==> config.mk <==
export PLATFORM = ihp-sg13g2
export DESIGN_NAME = i2c_bus_arbiter_flat
export DESIGN_NICKNAME = d
export VERILOG_FILES = /design/src/rtl/i2c_bus_arbiter_if.sv /design/src/rtl/i2c_bus_arbiter.sv /design/src/flat_wrapper.sv
export SDC_FILE = /design/constraint.sdc
export NUM_CORES = 1
export LEC_CHECK = 0
export BUFFER_PORTS_ARGS = -buffer_cell sg13g2_buf_2
export CAP_MARGIN = 10
export CORE_UTILIZATION = 50
export DETAILED_ROUTE_END_ITERATION = 10
export GPL_TIMING_DRIVEN = 0
export PLACE_DENSITY = 0.82
export SYNTH_ARGS = -nofsm -noshare
export SYNTH_HDL_FRONTEND = slang
export SYNTH_SLANG_ARGS = --single-unit
==> constraint.sdc <==
create_clock -name clk -period 2 [get_ports clk]
set_input_delay 0.3 -clock clk [delete_from_list [all_inputs] [get_ports clk]]
set_output_delay 0.3 -clock clk [all_outputs]
set_load 0.005 [all_outputs]
==> src/rtl/i2c_bus_arbiter_if.sv <==
// Requester / master-core signal bundle for the two-port I2C bus arbiter.
// The arbiter connects through the slave modport; the surrounding logic
// (requesters plus the I2C master core) connects through the master modport.
interface i2c_bus_arbiter_if;
    // requester side
    logic       req0;
    logic       req1;
    logic [7:0] addr0;
    logic [7:0] addr1;
    logic [7:0] wdata0;
    logic [7:0] wdata1;
    logic       gnt0;
    logic       gnt1;
    logic       done0;
    logic       done1;
    logic [7:0] rdata;
    logic       nack;
    logic       timeout;
    // master core side
    logic       m_start;
    logic [7:0] m_addr;
    logic [7:0] m_data;
    logic       m_done;
    logic       m_nack;
    logic [7:0] m_rdata;

    modport slave (
        input  req0, req1, addr0, addr1, wdata0, wdata1,
        input  m_done, m_nack, m_rdata,
        output gnt0, gnt1, done0, done1, rdata, nack, timeout,
        output m_start, m_addr, m_data
    );

    modport master (
        output req0, req1, addr0, addr1, wdata0, wdata1,
        output m_done, m_nack, m_rdata,
        input  gnt0, gnt1, done0, done1, rdata, nack, timeout,
        input  m_start, m_addr, m_data
    );
endinterface

==> src/rtl/i2c_bus_arbiter.sv <==
// Two-requester round-robin arbiter in front of a single I2C master core.
// One complete master transaction per grant: ISSUE (start pulse), WAIT
// (watchdog running), RESP (done pulse), GAP (enforced bus-free time).
// Every output is a register in the clk domain.
module i2c_bus_arbiter #(
    parameter int TIMEOUT_CYCLES = 4096,  // >= 2
    parameter int GAP_CYCLES     = 2      // >= 1
) (
    input  logic               clk,
    input  logic               rst_n,
    i2c_bus_arbiter_if.slave   bus
);
    localparam int TW = (TIMEOUT_CYCLES > 2) ? $clog2(TIMEOUT_CYCLES) : 1;
    localparam int GW = (GAP_CYCLES > 1) ? $clog2(GAP_CYCLES) : 1;

    // The watchdog counter starts at 0 in the first WAIT cycle, so the last
    // WAIT cycle before a forced abort holds TIMEOUT_CYCLES-2; the abort
    // then lands in RESP exactly TIMEOUT_CYCLES cycles after M_START.
    localparam logic [TW-1:0] WD_LAST  = TW'(TIMEOUT_CYCLES - 2);
    localparam logic [GW-1:0] GAP_LAST = GW'(GAP_CYCLES - 1);

    typedef enum logic [2:0] {
        IDLE  = 3'd0,
        ISSUE = 3'd1,
        WAIT  = 3'd2,
        RESP  = 3'd3,
        GAP   = 3'd4
    } state_t;

    state_t        state;
    logic [TW-1:0] wd_cnt;
    logic [GW-1:0] gap_cnt;
    logic          last_srv;   // 0/1 = requester most recently served

    logic          gnt0_q, gnt1_q, done0_q, done1_q;
    logic          nack_q, timeout_q, m_start_q;
    logic [7:0]    rdata_q, m_addr_q, m_data_q;

    // Winner of the IDLE decision: the sole requester, or on a tie the one
    // that was not served last.
    logic pick1;
    assign pick1 = bus.req1 & (~bus.req0 | ~last_srv);

    // Transaction sequencer: state, counters and all registered outputs.
    always_ff @(posedge clk or negedge rst_n) begin
        if (!rst_n) begin
            state     <= IDLE;
            wd_cnt    <= '0;
            gap_cnt   <= '0;
            last_srv  <= 1'b1;
            gnt0_q    <= 1'b0;
            gnt1_q    <= 1'b0;
            done0_q   <= 1'b0;
            done1_q   <= 1'b0;
            nack_q    <= 1'b0;
            timeout_q <= 1'b0;
            m_start_q <= 1'b0;
            rdata_q   <= '0;
            m_addr_q  <= '0;
            m_data_q  <= '0;
        end else begin
            case (state)
                IDLE: begin
                    if (bus.req0 | bus.req1) begin
                        m_addr_q  <= pick1 ? bus.addr1  : bus.addr0;
                        m_data_q  <= pick1 ? bus.wdata1 : bus.wdata0;
                        gnt0_q    <= ~pick1;
                        gnt1_q    <= pick1;
                        m_start_q <= 1'b1;
                        state     <= ISSUE;
                    end
                end
                ISSUE: begin
                    m_start_q <= 1'b0;
                    wd_cnt    <= '0;
                    state     <= WAIT;
                end
                WAIT: begin
                    // A completion on the final count cycle beats the watchdog.
                    if (bus.m_done) begin
                        rdata_q   <= bus.m_rdata;
                        nack_q    <= bus.m_nack;
                        timeout_q <= 1'b0;
                        done0_q   <= gnt0_q;
                        done1_q   <= gnt1_q;
                        state     <= RESP;
                    end else if (wd_cnt == WD_LAST) begin
                        rdata_q   <= '0;
                        nack_q    <= 1'b1;
                        timeout_q <= 1'b1;
                        done0_q   <= gnt0_q;
                        done1_q   <= gnt1_q;
                        state     <= RESP;
                    end else begin
                        wd_cnt <= wd_cnt + TW'(1);
                    end
                end
                RESP: begin
                    last_srv  <= gnt1_q;
                    done0_q   <= 1'b0;
                    done1_q   <= 1'b0;
                    gnt0_q    <= 1'b0;
                    gnt1_q    <= 1'b0;
                    nack_q    <= 1'b0;
                    timeout_q <= 1'b0;
                    gap_cnt   <= '0;
                    state     <= GAP;
                end
                GAP: begin
                    if (gap_cnt == GAP_LAST) begin
                        state <= IDLE;
                    end else begin
                        gap_cnt <= gap_cnt + GW'(1);
                    end
                end
                default: state <= IDLE;
            endcase
        end
    end

    assign bus.gnt0    = gnt0_q;
    assign bus.gnt1    = gnt1_q;
    assign bus.done0   = done0_q;
    assign bus.done1   = done1_q;
    assign bus.rdata   = rdata_q;
    assign bus.nack    = nack_q;
    assign bus.timeout = timeout_q;
    assign bus.m_start = m_start_q;
    assign bus.m_addr  = m_addr_q;
    assign bus.m_data  = m_data_q;
endmodule

==> src/flat_wrapper.sv <==
// flat-port wrapper written by rule: the top's interface ports become plain ports
module i2c_bus_arbiter_flat 
#(
    parameter int TIMEOUT_CYCLES = 4096,         
    parameter int GAP_CYCLES     = 2             
)
  (clk, rst_n, bus_req0, bus_req1, bus_addr0, bus_addr1, bus_wdata0, bus_wdata1, bus_m_done, bus_m_nack, bus_m_rdata, bus_gnt0, bus_gnt1, bus_done0, bus_done1, bus_rdata, bus_nack, bus_timeout, bus_m_start, bus_m_addr, bus_m_data);
  i2c_bus_arbiter_if bus_i ();
  input  logic clk;
  input  logic rst_n;
  input wire logic [$bits(bus_i.req0)-1:0] bus_req0;
  input wire logic [$bits(bus_i.req1)-1:0] bus_req1;
  input wire logic [$bits(bus_i.addr0)-1:0] bus_addr0;
  input wire logic [$bits(bus_i.addr1)-1:0] bus_addr1;
  input wire logic [$bits(bus_i.wdata0)-1:0] bus_wdata0;
  input wire logic [$bits(bus_i.wdata1)-1:0] bus_wdata1;
  input wire logic [$bits(bus_i.m_done)-1:0] bus_m_done;
  input wire logic [$bits(bus_i.m_nack)-1:0] bus_m_nack;
  input wire logic [$bits(bus_i.m_rdata)-1:0] bus_m_rdata;
  output wire logic [$bits(bus_i.gnt0)-1:0] bus_gnt0;
  output wire logic [$bits(bus_i.gnt1)-1:0] bus_gnt1;
  output wire logic [$bits(bus_i.done0)-1:0] bus_done0;
  output wire logic [$bits(bus_i.done1)-1:0] bus_done1;
  output wire logic [$bits(bus_i.rdata)-1:0] bus_rdata;
  output wire logic [$bits(bus_i.nack)-1:0] bus_nack;
  output wire logic [$bits(bus_i.timeout)-1:0] bus_timeout;
  output wire logic [$bits(bus_i.m_start)-1:0] bus_m_start;
  output wire logic [$bits(bus_i.m_addr)-1:0] bus_m_addr;
  output wire logic [$bits(bus_i.m_data)-1:0] bus_m_data;
  assign bus_i.req0 = bus_req0;
  assign bus_i.req1 = bus_req1;
  assign bus_i.addr0 = bus_addr0;
  assign bus_i.addr1 = bus_addr1;
  assign bus_i.wdata0 = bus_wdata0;
  assign bus_i.wdata1 = bus_wdata1;
  assign bus_i.m_done = bus_m_done;
  assign bus_i.m_nack = bus_m_nack;
  assign bus_i.m_rdata = bus_m_rdata;
  assign bus_gnt0 = bus_i.gnt0;
  assign bus_gnt1 = bus_i.gnt1;
  assign bus_done0 = bus_i.done0;
  assign bus_done1 = bus_i.done1;
  assign bus_rdata = bus_i.rdata;
  assign bus_nack = bus_i.nack;
  assign bus_timeout = bus_i.timeout;
  assign bus_m_start = bus_i.m_start;
  assign bus_m_addr = bus_i.m_addr;
  assign bus_m_data = bus_i.m_data;
  i2c_bus_arbiter #(.TIMEOUT_CYCLES(TIMEOUT_CYCLES), .GAP_CYCLES(GAP_CYCLES)) u_core (.clk(clk), .rst_n(rst_n), .bus(bus_i));
endmodule
# Yosys cells after proc, flatten, opt, wreduce, memory -nomap -nowiden
# Cells that the tools add are included.
# classes
n_addsub	2
bitwise_logic	6
n_eq_ne	10
muxes	31
n_reduce_logical	14
# op_table
operator	n
2-to-1 mux 8 bit	4
2-to-1 mux 12 bit	2
one-hot mux 12 bit (2 select lines)	1
one-hot mux 1 bit (2 select lines)	8
one-hot mux 3 bit (5 select lines)	1
adder 12 x 1 -> 12 bit, second input constant	1
== test 12 bit, second input constant	1
2-to-1 mux 3 bit	4
nonzero test 2 bit	6
2-to-1 mux 1 bit	11
AND reduction 2 bit	5
== test 3 x 2 -> 1 bit, second input constant	2
AND reduction 3 bit	2
inequality test 2 x 1 -> 1 bit, second input constant	2
inequality test 2 bit, second input constant	2
== test 3 x 1 -> 1 bit, second input constant	1
== test 3 bit, second input constant	1
zero test 3 bit	1
inequality test 3 x 2 -> 1 bit, second input constant	1
NOT 1 bit	3
OR 1 bit	2
adder 1 bit, second input constant	1
bitwise AND 1 bit	1
# word_totals
register_bits	48
out_inout_bits	31
in_bits	46

# Longest topological paths before layout
# Gate-level depths: netlist (run 1).
# logic_depth
depth_word	6
mapped_depth	7

# Worst setup path before layout (run 1)
# OpenSTA, ideal clock, no wires.
# synth_timing
kind	reg2reg
from	register u_core.wd_cnt[5]
to	register u_core.wd_cnt[1]
n_path_buf	2
t_arrival_ns	1.038
setup_slack_ns	0.834
synth_period_minus_slack_ns	1.166
stages_incl_launch_ff	8
required_ns	1.872
cell_sequence	dfrbpq_1 nand4_1 or4_1 buf_4 a21oi_2 buf_8 o21ai_1 o21ai_1
# synth_via
elab_chain_cells	3
# synth_lines
element	line_no	source
start, declared	i2c_bus_arbiter.sv:31	logic [TW-1:0] wd_cnt;
start signal, assigned	i2c_bus_arbiter.sv:95	wd_cnt <= wd_cnt + TW'(1);
== test 12 bit	i2c_bus_arbiter.sv:87	end else if (wd_cnt == WD_LAST) begin
inequality test 2 bit (no line)	--	
AND reduction 3 bit (no line)	--	
# No other way between the ends.
# A chain may end at the register's enable or synchronous reset.

# Worst setup path after layout (run 1)
# layout_timing
from	register u_core.state[1]
to	register u_core.wd_cnt[1]
# layout_via
elab_chain_cells	3
word_cells_on_any_way	7
cone_classes	4 x eq/ne; 1 x mux; 2 x reduce/logical
# layout_lines
element	line_no	source
start, declared	i2c_bus_arbiter.sv:30	state_t state;
start signal, assigned	i2c_bus_arbiter.sv:47	state <= IDLE;
start signal, assigned	i2c_bus_arbiter.sv:70	state <= ISSUE;
start signal, assigned	i2c_bus_arbiter.sv:76	state <= WAIT;
== test 3 x 2 -> 1 bit / == test 3 x 1 -> 1 bit (equally long branches)	i2c_bus_arbiter.sv:62	case (state)
inequality test 2 bit (no line) / nonzero test 2 bit (equally long branches)	--	
AND reduction 3 bit (no line)	--	
# Several ways; a longest one is shown, not always the timed one.

==> results.py, run 1 <==
metrics = {
    "outcome": {
        "status": "finished, final reports clean",
    },
    "global_routing": {
        "grt_pass1_vias": 2162,
        "grt_pass1_wl_mm": 13.9,
        "antenna_found_initial": 0,
        "track_usage": 0.0788,
        "grt_max_degree": 9,
        "grt-ovfl-total": 0,
    },
    "placement": {
        "gp_congestion": 0.467,
        "hpwl_mm": 7.23,
        "port_buffers": 75,
    },
    "floorplanning": {
        "core.rowCount": 24,
        "io_pins": 77,
        "tap_cells": 0,
        "dieArea_um2": 16400,
        "coreArea_um2": 8360,
        "die_w_um": 128,
        "initial_core_util": 0.516,
        "die_h_um": 128,
    },
    "drt": {
        "drc_errors": 0,
        "drtPass1Iterations": 4,
        "metal2Wirelength_mm": 5.46,
        "vias_per_cell": 5.96,
        "wl_per_cell_um": 24.6,
        "ant_nets": 0,
        "drtIter0Drc": 206,
        "dr_wl_metal4_um": 297,
        "vias": 2216,
        "routed_wirelength_mm": 9.17,
        "metal3_wirelength_mm": 3.41,
    },
    "logic_synthesis": {
        "yosys_warnings": 1,
        "yosysSeqAreaShare": 0.545,
        "ys_types": 28,
        "synth-seq-cells": 48,
        "synth.area.top_cells": "dfrbpq_1 55%, a21oi_1 8.6%, o21ai_1 7.2%",
        "synthCells": 269,
        "syn_area_um2": 4310,
        "yosysTopAreaCell": "dfrbpq_1",
        "synthesis.nets": 315,
        "synth_area_per_cell_um2": 16.0,
        "yosysTopAreaCellShare": 0.545,
    },
    "worst_setup_path": {
        "crit_chain": "buf_8 -> buf_1 -> nand2b_1 -> nor3_2 -> a21oi_2 -> buf_8 -> buf_1 -> o21ai_1 -> o21ai_1",
        "critPathBufInv": 4,
        "worstSetupEndpointType": "flip-flop",
        "slowest_delay_ns": 0.26,
        "required_ns": 2.11,
        "worst_r2r_endpoint": "u_core.wd_cnt[1]",
        "path_class": "reg2reg",
        "reg2reg_from": "u_core.state[1]",
        "arrival_ns": 1.79,
        "critPathLaunchType": "flip-flop",
        "cp-endpoint": "u_core.wd_cnt[1]",
        "r2r_setup_slack_ns": 0.33,
        "crit_slowest_cell": "nor3_2",
        "critPathMaxFanout": 8,
        "rr_worst_depth": 9,
        "cp_num_cells": 9,
        "crit_start": "u_core.state[1]",
        "crit_family": "buffers and inverters",
    },
    "cells_and_area": {
        "layout_commonest_cell": "buf_2",
        "num_antenna_cells": 0,
        "drive_gt1_frac": 0.253,
        "fin_util": 0.629,
        "regArea_um2": 2350,
        "final_cell_mix": "77 x buf_2, 48 x dfrbpq_1, 41 x a21oi_1",
        "multi_input_area_um2": 1740,
        "fillerInstances": 437,
        "syn_to_final_growth_pct": 22.0,
        "layout.nets": 420,
    },
    "clock_network": {
        "cts_setup_buffers": 0,
        "cts_buffers": 9,
        "cts_tree": "done",
        "path_clk_slew_ns": 0.05,
        "clk_latency_ns": 0.24,
        "max-clock-path-buffers": 2,
        "ctsHoldBuffers": 0,
        "clock-sinks": 48,
        "htree_levels": 3,
        "cts-resized-gates": 0,
        "root_buffer": "buf_4",
    },
    "timing": {
        "setup_violations": 0,
        "fmax_ghz": 0.598,
        "slew_viol_final": 0,
        "min_period_over_period": 0.836,
        "drv_fanout": 0,
        "tightest_slew_ns": 0.366,
        "finalClockSkew_ns": 0.00735,
        "rsz0062_at_grt": "false",
        "hold_violations": 0,
        "period_needed_ns": 1.67,
        "tns_ns": 0,
        "relSlewSlack": 0.854,
        "hold-worst-slack_ns": 0.234,
    },
    "hold_path": {
        "hold_depth": 3,
        "hp-class": "in2reg",
    },
    "job": {
        "drv_cap": 0,
    },
    "power": {
        "p_leak_nw": 222,
        "p_per_area_nw_per_um2": 639,
        "vdd_drop_max_mv": 5.09,
    },
}
-- synthesized netlist by cell type --
master,n
dfrbpq_1,48
a21o_1,2
o21ai_1,34
and2_1,20
nor2_1,29
buf_1,9
nand4_1,6
nand3b_1,2
buf_4,1
or4_2,1
nand2b_1,7
nor2b_1,5
buf_8,2
nand3_1,10
buf_2,2
and4_1,1
inv_1,14
or2_1,2
nor3_1,3
nand2_1,19
or3_2,1
a21oi_2,1
nor4_1,2
nor2b_2,1
or4_1,1
a21oi_1,41
nor3_2,1
a22oi_1,4
-- state kept, by name, indices dropped and copies added (netlist names) --
name and cells:
u_core.bus.done0 1, u_core.bus.done1 1, u_core.bus.gnt0 1, u_core.bus.gnt1 1, u_core.bus.m_addr 8, u_core.bus.m_data 8
u_core.bus.m_start 1, u_core.bus.nack 1, u_core.bus.rdata 8, u_core.bus.timeout 1, u_core.gap_cnt 1, u_core.last_srv 1
u_core.state 3, u_core.wd_cnt 12
-- report_power, final --
group	total, mW	switching, mW	internal, mW
Sequential	1.95	0.142	1.80
Combinational	1.05	0.575	0.474
Clock	0.367	0.201	0.165
Total	3.36	0.918	2.44
-- how the worst min path moves through the flow --
stage	startpoint	slack, ns	endpoint
after floorplan	u_core.last_srv	0.26	u_core.last_srv
after global placement	u_core.last_srv	0.27	u_core.last_srv
after detailed placement	u_core.last_srv	0.27	u_core.last_srv
after CTS	bus_m_rdata[7]	0.23	u_core.bus.rdata[7]
after global routing	bus_m_rdata[3]	0.22	u_core.bus.rdata[3]
final	bus_m_rdata[5]	0.23	u_core.bus.rdata[5]
-- through the flow --
stage / cells / worst slack, ns / cell area (µm²) / power (mW)
after detailed placement: 363 / 0.382 / 5130 / 3.01
after floorplan: 269 / 0.834 / 4310 / 2.52
after global placement: 344 / 0.692 / 4990 / 2.92
after global routing: 372 / 0.206 / 5260 / 3.56
final: 372 / 0.327 / 5260 / 3.36
after CTS: 372 / 0.369 / 5260 / 3.37
-- tightest hold or removal path, delay by kind of cell --
| kind | cells | cell delay, ns |
|---|---|---|
| buffers and inverters | 2 | 0.09 |
| AOI/OAI and AO/OA | 1 | 0.05 |
-- per-layer routing --
layer | part of all wire | vias up | track usage
Metal1 | - | 1163 | -
Metal2 | 0.60 | 996 | 0.217
Metal3 | 0.37 | 57 | 0.108
Metal5 | 0 | - | 0
Metal4 | 0.032 | 0 | 0.00352
-- cell type report --
class	instances	share of cell area
Buffer	14	0.0276
Timing Repair Buffer	94	0.156
Multi-Input combinational cell	193	0.331
Inverter	14	0.0145
Clock buffer	9	0.0248
Sequential cell	48	0.447
-- logic make-up after synthesis --
group / Yosys count / share of synthesized area
simple gates: 111 / 0.226
flops: 48 / 0.545
buf+inv: 28 / 0.0513
compound gates: 82 / 0.177
Note: power is estimated with default switching activity, not from simulation.
==> run 2, diff against run 1 <==
==> constraint.sdc (replaced) <==
create_clock -name clk -period 1.7 [get_ports clk]
set_input_delay 0.255 -clock clk [delete_from_list [all_inputs] [get_ports clk]]
set_output_delay 0.255 -clock clk [all_outputs]
set_load 0.005 [all_outputs]
==> run 2 against run 1 <==
  * Global-route usage stayed put
  * Non-clock buffer count increased by 2
  * Largest power group unchanged
  * Highest routed layer unchanged
  * Flip-flop and latch count stayed put
  * Die area unchanged
  * Final area is 0.28% higher
  * First-iteration DRC count up 17%
  * Hold slack got worse by 0.047 ns
  * Clock power is 18% higher
==> results.py, run 2 (synthesized netlist as in run 1, its figures left out) <==
metrics = {
    "outcome": {
        "status": "finished, final reports clean",
    },
    "worst_setup_path": {
        "arrival_ns": 1.68,
        "critPathBufInv": 3,
        "rr_worst_depth": 8,
        "required_ns": 1.81,
        "reg2reg_from": "u_core.wd_cnt[5]",
        "r2r_setup_slack_ns": 0.13,
        "critical_path.most_common_cell": "o21ai_1",
        "path_class": "reg2reg",
        "critPathLaunchType": "flip-flop",
        "worst_r2r_endpoint": "u_core.wd_cnt[1]",
        "crit_slowest_cell": "or4_1",
        "crit_chain": "nand4_1 -> or4_1 -> buf_4 -> a21oi_2 -> buf_8 -> buf_1 -> o21ai_1 -> o21ai_1",
        "critPathMaxFanout": 8,
        "crit_family": "simple AND/OR/NAND/NOR gates",
        "slowest_delay_ns": 0.26,
        "worstSetupEndpointType": "flip-flop",
    },
    "placement": {
        "port_buffers": 75,
        "gp_congestion": 0.467,
        "hpwl_mm": 7.23,
    },
    "cells_and_area": {
        "layout_commonest_cell": "buf_2",
        "num_antenna_cells": 0,
        "syn_to_final_growth_pct": 22.3,
        "layout.nets": 422,
        "max_flop_register": "u_core.wd_cnt",
        "final_cell_mix": "77 x buf_2, 48 x dfrbpq_1, 41 x a21oi_1",
        "drive_gt1_frac": 0.251,
        "largest_register_ffs": 12,
    },
    "global_routing": {
        "grt_pass1_vias": 2162,
        "grt_max_degree": 9,
        "track_usage": 0.0788,
        "grt_pass1_wl_mm": 13.9,
        "antenna_found_initial": 0,
        "grt-ovfl-total": 0,
    },
    "clock_network": {
        "root_buffer": "buf_4",
        "cts_tree": "done",
        "path_clk_slew_ns": 0.04,
        "cts-resized-gates": 0,
        "ctsHoldBuffers": 0,
        "clk_latency_ns": 0.24,
        "max-clock-path-buffers": 2,
        "clock-sinks": 48,
        "htree_levels": 3,
        "cts_buffers": 9,
    },
    "timing": {
        "setup_violations": 0,
        "drv_fanout": 0,
        "period_needed_ns": 1.57,
        "hold_violations": 0,
        "hold-worst-slack_ns": 0.187,
        "rsz0062_at_grt": "false",
        "tns_ns": 0,
        "tightest_slew_ns": 0.363,
        "slew_viol_final": 0,
        "relSlewSlack": 0.855,
        "finalClockSkew_ns": 0.00602,
        "fmax_ghz": 0.636,
        "min_period_over_period": 0.925,
    },
    "drt": {
        "top_layer": "Metal4",
        "routed_wirelength_mm": 9.23,
        "ant_nets": 0,
        "drc_errors": 0,
        "dr_wl_metal4_um": 294,
        "metal2Wirelength_mm": 5.50,
        "wl_per_cell_um": 24.7,
        "drtIter0Drc": 242,
        "drtPass1Iterations": 4,
        "metal3_wirelength_mm": 3.44,
        "vias": 2244,
        "vias_per_cell": 6.00,
    },
    "power": {
        "internal_power_mw": 2.88,
        "p_comb_frac": 0.313,
        "p_leak_nw": 221,
        "pwr-share-clk": 0.109,
        "power.share.sequential": 0.578,
        "p_per_area_nw_per_um2": 751,
        "vdd_drop_max_mv": 9.98,
        "switchingPower_mw": 1.08,
        "switching_share": 0.273,
    },
    "hold_path": {
        "hold_depth": 3,
        "worstHoldStart": "bus_m_rdata[5]",
        "hp-class": "in2reg",
        "holdPathEnd": "u_core.bus.rdata[5]",
    },
    "floorplanning": {
        "core.rowCount": 24,
        "io_pins": 77,
        "die_w_um": 128,
        "initial_core_util": 0.516,
        "coreArea_um2": 8360,
        "tap_cells": 0,
        "dieArea_um2": 16400,
        "die_h_um": 128,
    },
    "job": {
        "drv_cap": 0,
    },
}
## run 2: cell count changes in the layout (fill, tap and decap cells not counted)
cell,change
buf_1,+2
## run 2: through the flow
step | util | instances | instance area, µm² | setup slack [ns] | power (mW)
after floorplan | - | 269 | 4310 | 0.534 | 2.96
after global placement | 0.597 | 344 | 4990 | 0.392 | 3.44
after detailed placement | 0.614 | 363 | 5130 | 0.0823 | 3.54
after CTS | 0.629 | 372 | 5260 | 0.0694 | 3.97
after global routing | 0.631 | 374 | 5280 | 0.0301 | 4.19
final | 0.631 | 374 | 5280 | 0.127 | 3.96
## run 2: cell type report
class / instances / area [µm²]
sequential: 48 / 2350
inverter: 14 / 76.2
timing repair buffer: 96 / 833
clock buffer: 9 / 131
buffer: 14 / 145
fill: 437 / 3080
multi-input combinational: 193 / 1740
## run 2: worst max-delay path by stage
stage / slack (ns) / cells past startpoint / to / startpoint
global route: 0.03 / 8 / u_core.wd_cnt[1] / u_core.wd_cnt[5]
finish: 0.13 / 8 / u_core.wd_cnt[1] / u_core.wd_cnt[5]
global placement: 0.39 / 7 / u_core.wd_cnt[11] / u_core.wd_cnt[5]
detailed placement: 0.08 / 9 / u_core.wd_cnt[1] / u_core.state[1]
floorplan: 0.53 / 7 / u_core.wd_cnt[1] / u_core.wd_cnt[5]
CTS: 0.07 / 9 / u_core.wd_cnt[1] / u_core.state[1]
## run 2: per-layer routing
metal / global-route usage / vias up
Metal1: - / 1168
Metal2: 0.217 / 1017
Metal3: 0.108 / 59
Metal4: 0.00352 / 0
Metal5: 0 / -
## run 2: worst register-to-register path, stage delays in order, from the launching register on
cell      delay, ns
dfrbpq_1       0.23
nand4_1        0.23
or4_1          0.26
buf_4          0.10
a21oi_2        0.15
buf_8          0.12
buf_1          0.17
o21ai_1        0.13
o21ai_1        0.05
## run 2: power by group through the flow
stage	clock network [mW]	registers, mW	logic (mW)
floorplan	0	2.28	0.679
global placement	0	2.29	1.15
detailed placement	0	2.31	1.23
CTS	0.439	2.29	1.24
global route	0.482	2.32	1.39
finish	0.433	2.29	1.24
## run 2: timing repair
| item | in CTS | in global routing |
|---|---|---|
| endpoints found under the setup margin | 0 | 6 |
| hold endpoints to repair | 0 | 0 |
| setup buffers | 0 | 2 |
==> run 3, diff against run 2 <==
--- a/config.mk
+++ b/config.mk
@@ -6,11 +6,10 @@
 export NUM_CORES = 1
 export LEC_CHECK = 0
 export BUFFER_PORTS_ARGS = -buffer_cell sg13g2_buf_2
-export CAP_MARGIN = 10
 export CORE_UTILIZATION = 50
 export DETAILED_ROUTE_END_ITERATION = 10
 export GPL_TIMING_DRIVEN = 0
-export PLACE_DENSITY = 0.82
+export PLACE_DENSITY_LB_ADDON = 0.2
 export SYNTH_ARGS = -nofsm -noshare
 export SYNTH_HDL_FRONTEND = slang
 export SYNTH_SLANG_ARGS = --single-unit
==> run 3 against run 2 <==
  * Worst setup slack gained 0.036 ns
  * First-iteration DRC count shrank 8.3%
  * Power fell by 0.77%
  * Global-route usage increased by 0.13 points
  * Hold slack improved by 0.010 ns
  * Register-to-register slack improved by 0.04 ns
  * Critical endpoint is now u_core.wd_cnt[10]
  * Utilization unchanged
  * Wire length is 0.12% lower
  * Largest cell class unchanged
  * Die area stayed put
  * Fmax rose by 2.3%
==> results.py, run 3 (synthesized netlist as in run 1, its figures left out) <==
metrics = {
    "drt": {
        "drc_errors": 0,
        "vias_per_cell": 5.86,
        "ant_nets": 0,
        "routed_wirelength_mm": 9.22,
        "wl_per_cell_um": 24.6,
        "drtIter0Drc": 222,
        "drtPass1Iterations": 4,
        "vias": 2192,
    },
    "worst_setup_path": {
        "slowest_delay_ns": 0.26,
        "rr_worst_depth": 8,
        "critical_path.most_common_cell": "o21ai_1",
        "arrival_ns": 1.63,
        "crit_slowest_cell": "or4_1",
        "worstSetupEndpointType": "flip-flop",
        "required_ns": 1.79,
        "path_class": "reg2reg",
        "critPathLaunchType": "flip-flop",
        "reg2reg_from": "u_core.wd_cnt[5]",
        "crit_chain": "nand4_1 -> or4_1 -> buf_4 -> a21oi_2 -> buf_8 -> buf_1 -> o21ai_1 -> o21ai_1",
        "crit_start": "u_core.wd_cnt[5]",
        "critPathMaxFanout": 8,
    },
    "timing": {
        "period_needed_ns": 1.54,
        "tightest_slew_ns": 0.403,
        "fmax_ghz": 0.651,
        "setup_violations": 0,
        "drv_fanout": 0,
        "min_period_over_period": 0.904,
        "hold_violations": 0,
        "finalClockSkew_ns": 0.00560,
        "slew_viol_final": 0,
        "relSlewSlack": 0.839,
        "rsz0062_at_grt": "false",
        "tns_ns": 0,
    },
    "clock_network": {
        "root_buffer": "buf_4",
        "cts_buffers": 9,
        "clk_latency_ns": 0.23,
        "cts_tree": "done",
        "max-clock-path-buffers": 2,
        "ctsHoldBuffers": 0,
        "clock-sinks": 48,
        "path_clk_slew_ns": 0.04,
        "cts-resized-gates": 0,
        "htree_levels": 3,
    },
    "power": {
        "p_per_area_nw_per_um2": 745,
        "p_leak_nw": 217,
        "vdd_drop_max_mv": 6.50,
    },
    "placement": {
        "dpl.cell_count": 362,
        "gp_congestion": 0.518,
        "port_buffers": 75,
        "hpwl_mm": 7.34,
    },
    "cells_and_area": {
        "final_cell_mix": "77 x buf_2, 48 x dfrbpq_1, 41 x a21oi_1",
        "layout.nets": 422,
        "syn_to_final_growth_pct": 22.3,
        "drive_gt1_frac": 0.251,
        "final_cells": 374,
        "max_flop_register": "u_core.wd_cnt",
        "largest_register_ffs": 12,
        "layout_commonest_cell": "buf_2",
        "num_antenna_cells": 0,
    },
    "global_routing": {
        "grt_pass1_vias": 2251,
        "grt_max_degree": 9,
        "grt-ovfl-total": 0,
        "grt_pass1_wl_mm": 14.5,
        "track_usage": 0.0801,
        "antenna_found_initial": 0,
    },
    "floorplanning": {
        "tap_cells": 0,
        "dieArea_um2": 16400,
        "die_h_um": 128,
        "die_w_um": 128,
        "coreArea_um2": 8360,
        "initial_core_util": 0.516,
        "core.rowCount": 24,
        "io_pins": 77,
    },
    "job": {
        "drv_cap": 0,
    },
    "hold_path": {
        "worstHoldStart": "bus_m_rdata[0]",
        "hold_depth": 3,
        "hp-class": "in2reg",
    },
    "outcome": {
        "status": "finished, final reports clean",
    },
}
==> run 3: worst paths after layout <==
check	slack (ns)	endpoint
max	0.16	u_core.wd_cnt[10]
min	0.20	u_core.bus.rdata[0]
max reg2reg	0.16	u_core.wd_cnt[10]
min reg2reg	0.29	u_core.bus.rdata[0]
max in group asynchronous	0.99	u_core.wd_cnt[11]
min in group asynchronous	0.40	u_core.bus.m_data[3]
==> run 3: metrics by stage <==
| step | worst slack, ns | hold slack [ns] | instance area (µm²) | util | total power, mW |
|---|---|---|---|---|---|
| after floorplan | 0.534 | 0.260 | 4310 | - | 2.96 |
| final | 0.163 | 0.197 | 5280 | 0.631 | 3.93 |
| after global placement | 0.367 | 0.271 | 4990 | 0.597 | 3.45 |
| after CTS | 0.0626 | 0.190 | 5250 | 0.628 | 3.97 |
| after detailed placement | 0.0822 | 0.276 | 5120 | 0.613 | 3.54 |
| after global routing | 0.0146 | 0.181 | 5280 | 0.631 | 4.19 |
==> run 3: critical path, delay by kind of cell (launching register included) <==
family	cells	cell delay [ns]
buffers and inverters	3	0.40
AOI/OAI and AO/OA	3	0.31
and+or+nand+nor	2	0.46
DFF	1	0.24
==> run 3: area by class of cell <==
cell class              count  area [µm²]
fillers                   465        3080
flip-flops and latches     48        2350
multi-input cells         193        1740
repair buffers             96         833
plain buffers              14         145
clock buffers               9         131
inverters                  14        76.2
==> run 3: repair_timing <==
| item | CTS | global route |
|---|---|---|
| endpoints found under the hold margin | 0 | 0 |
| endpoints found under the setup margin | 0 | 7 |
| setup buffers | 0 | 3 |
==> run 3: where the power goes <==
part / internal (mW) / switching [mW]
clock: 0.195 / 0.229
combinational: 0.559 / 0.662
sequential: 2.12 / 0.163
total: 2.88 / 1.05
==> run 3: per-layer routing <==
| metal | wire length, µm | GRT usage | share of wire | vias to the layer above |
|---|---|---|---|---|
| Metal1 | - | - | - | 1171 |
| Metal2 | 5110 | 0.206 | 0.55 | 995 |
| Metal3 | 4010 | 0.124 | 0.43 | 26 |
| Metal4 | 99 | 0 | 0.011 | 0 |
| Metal5 | 0 | 0 | 0 | - |
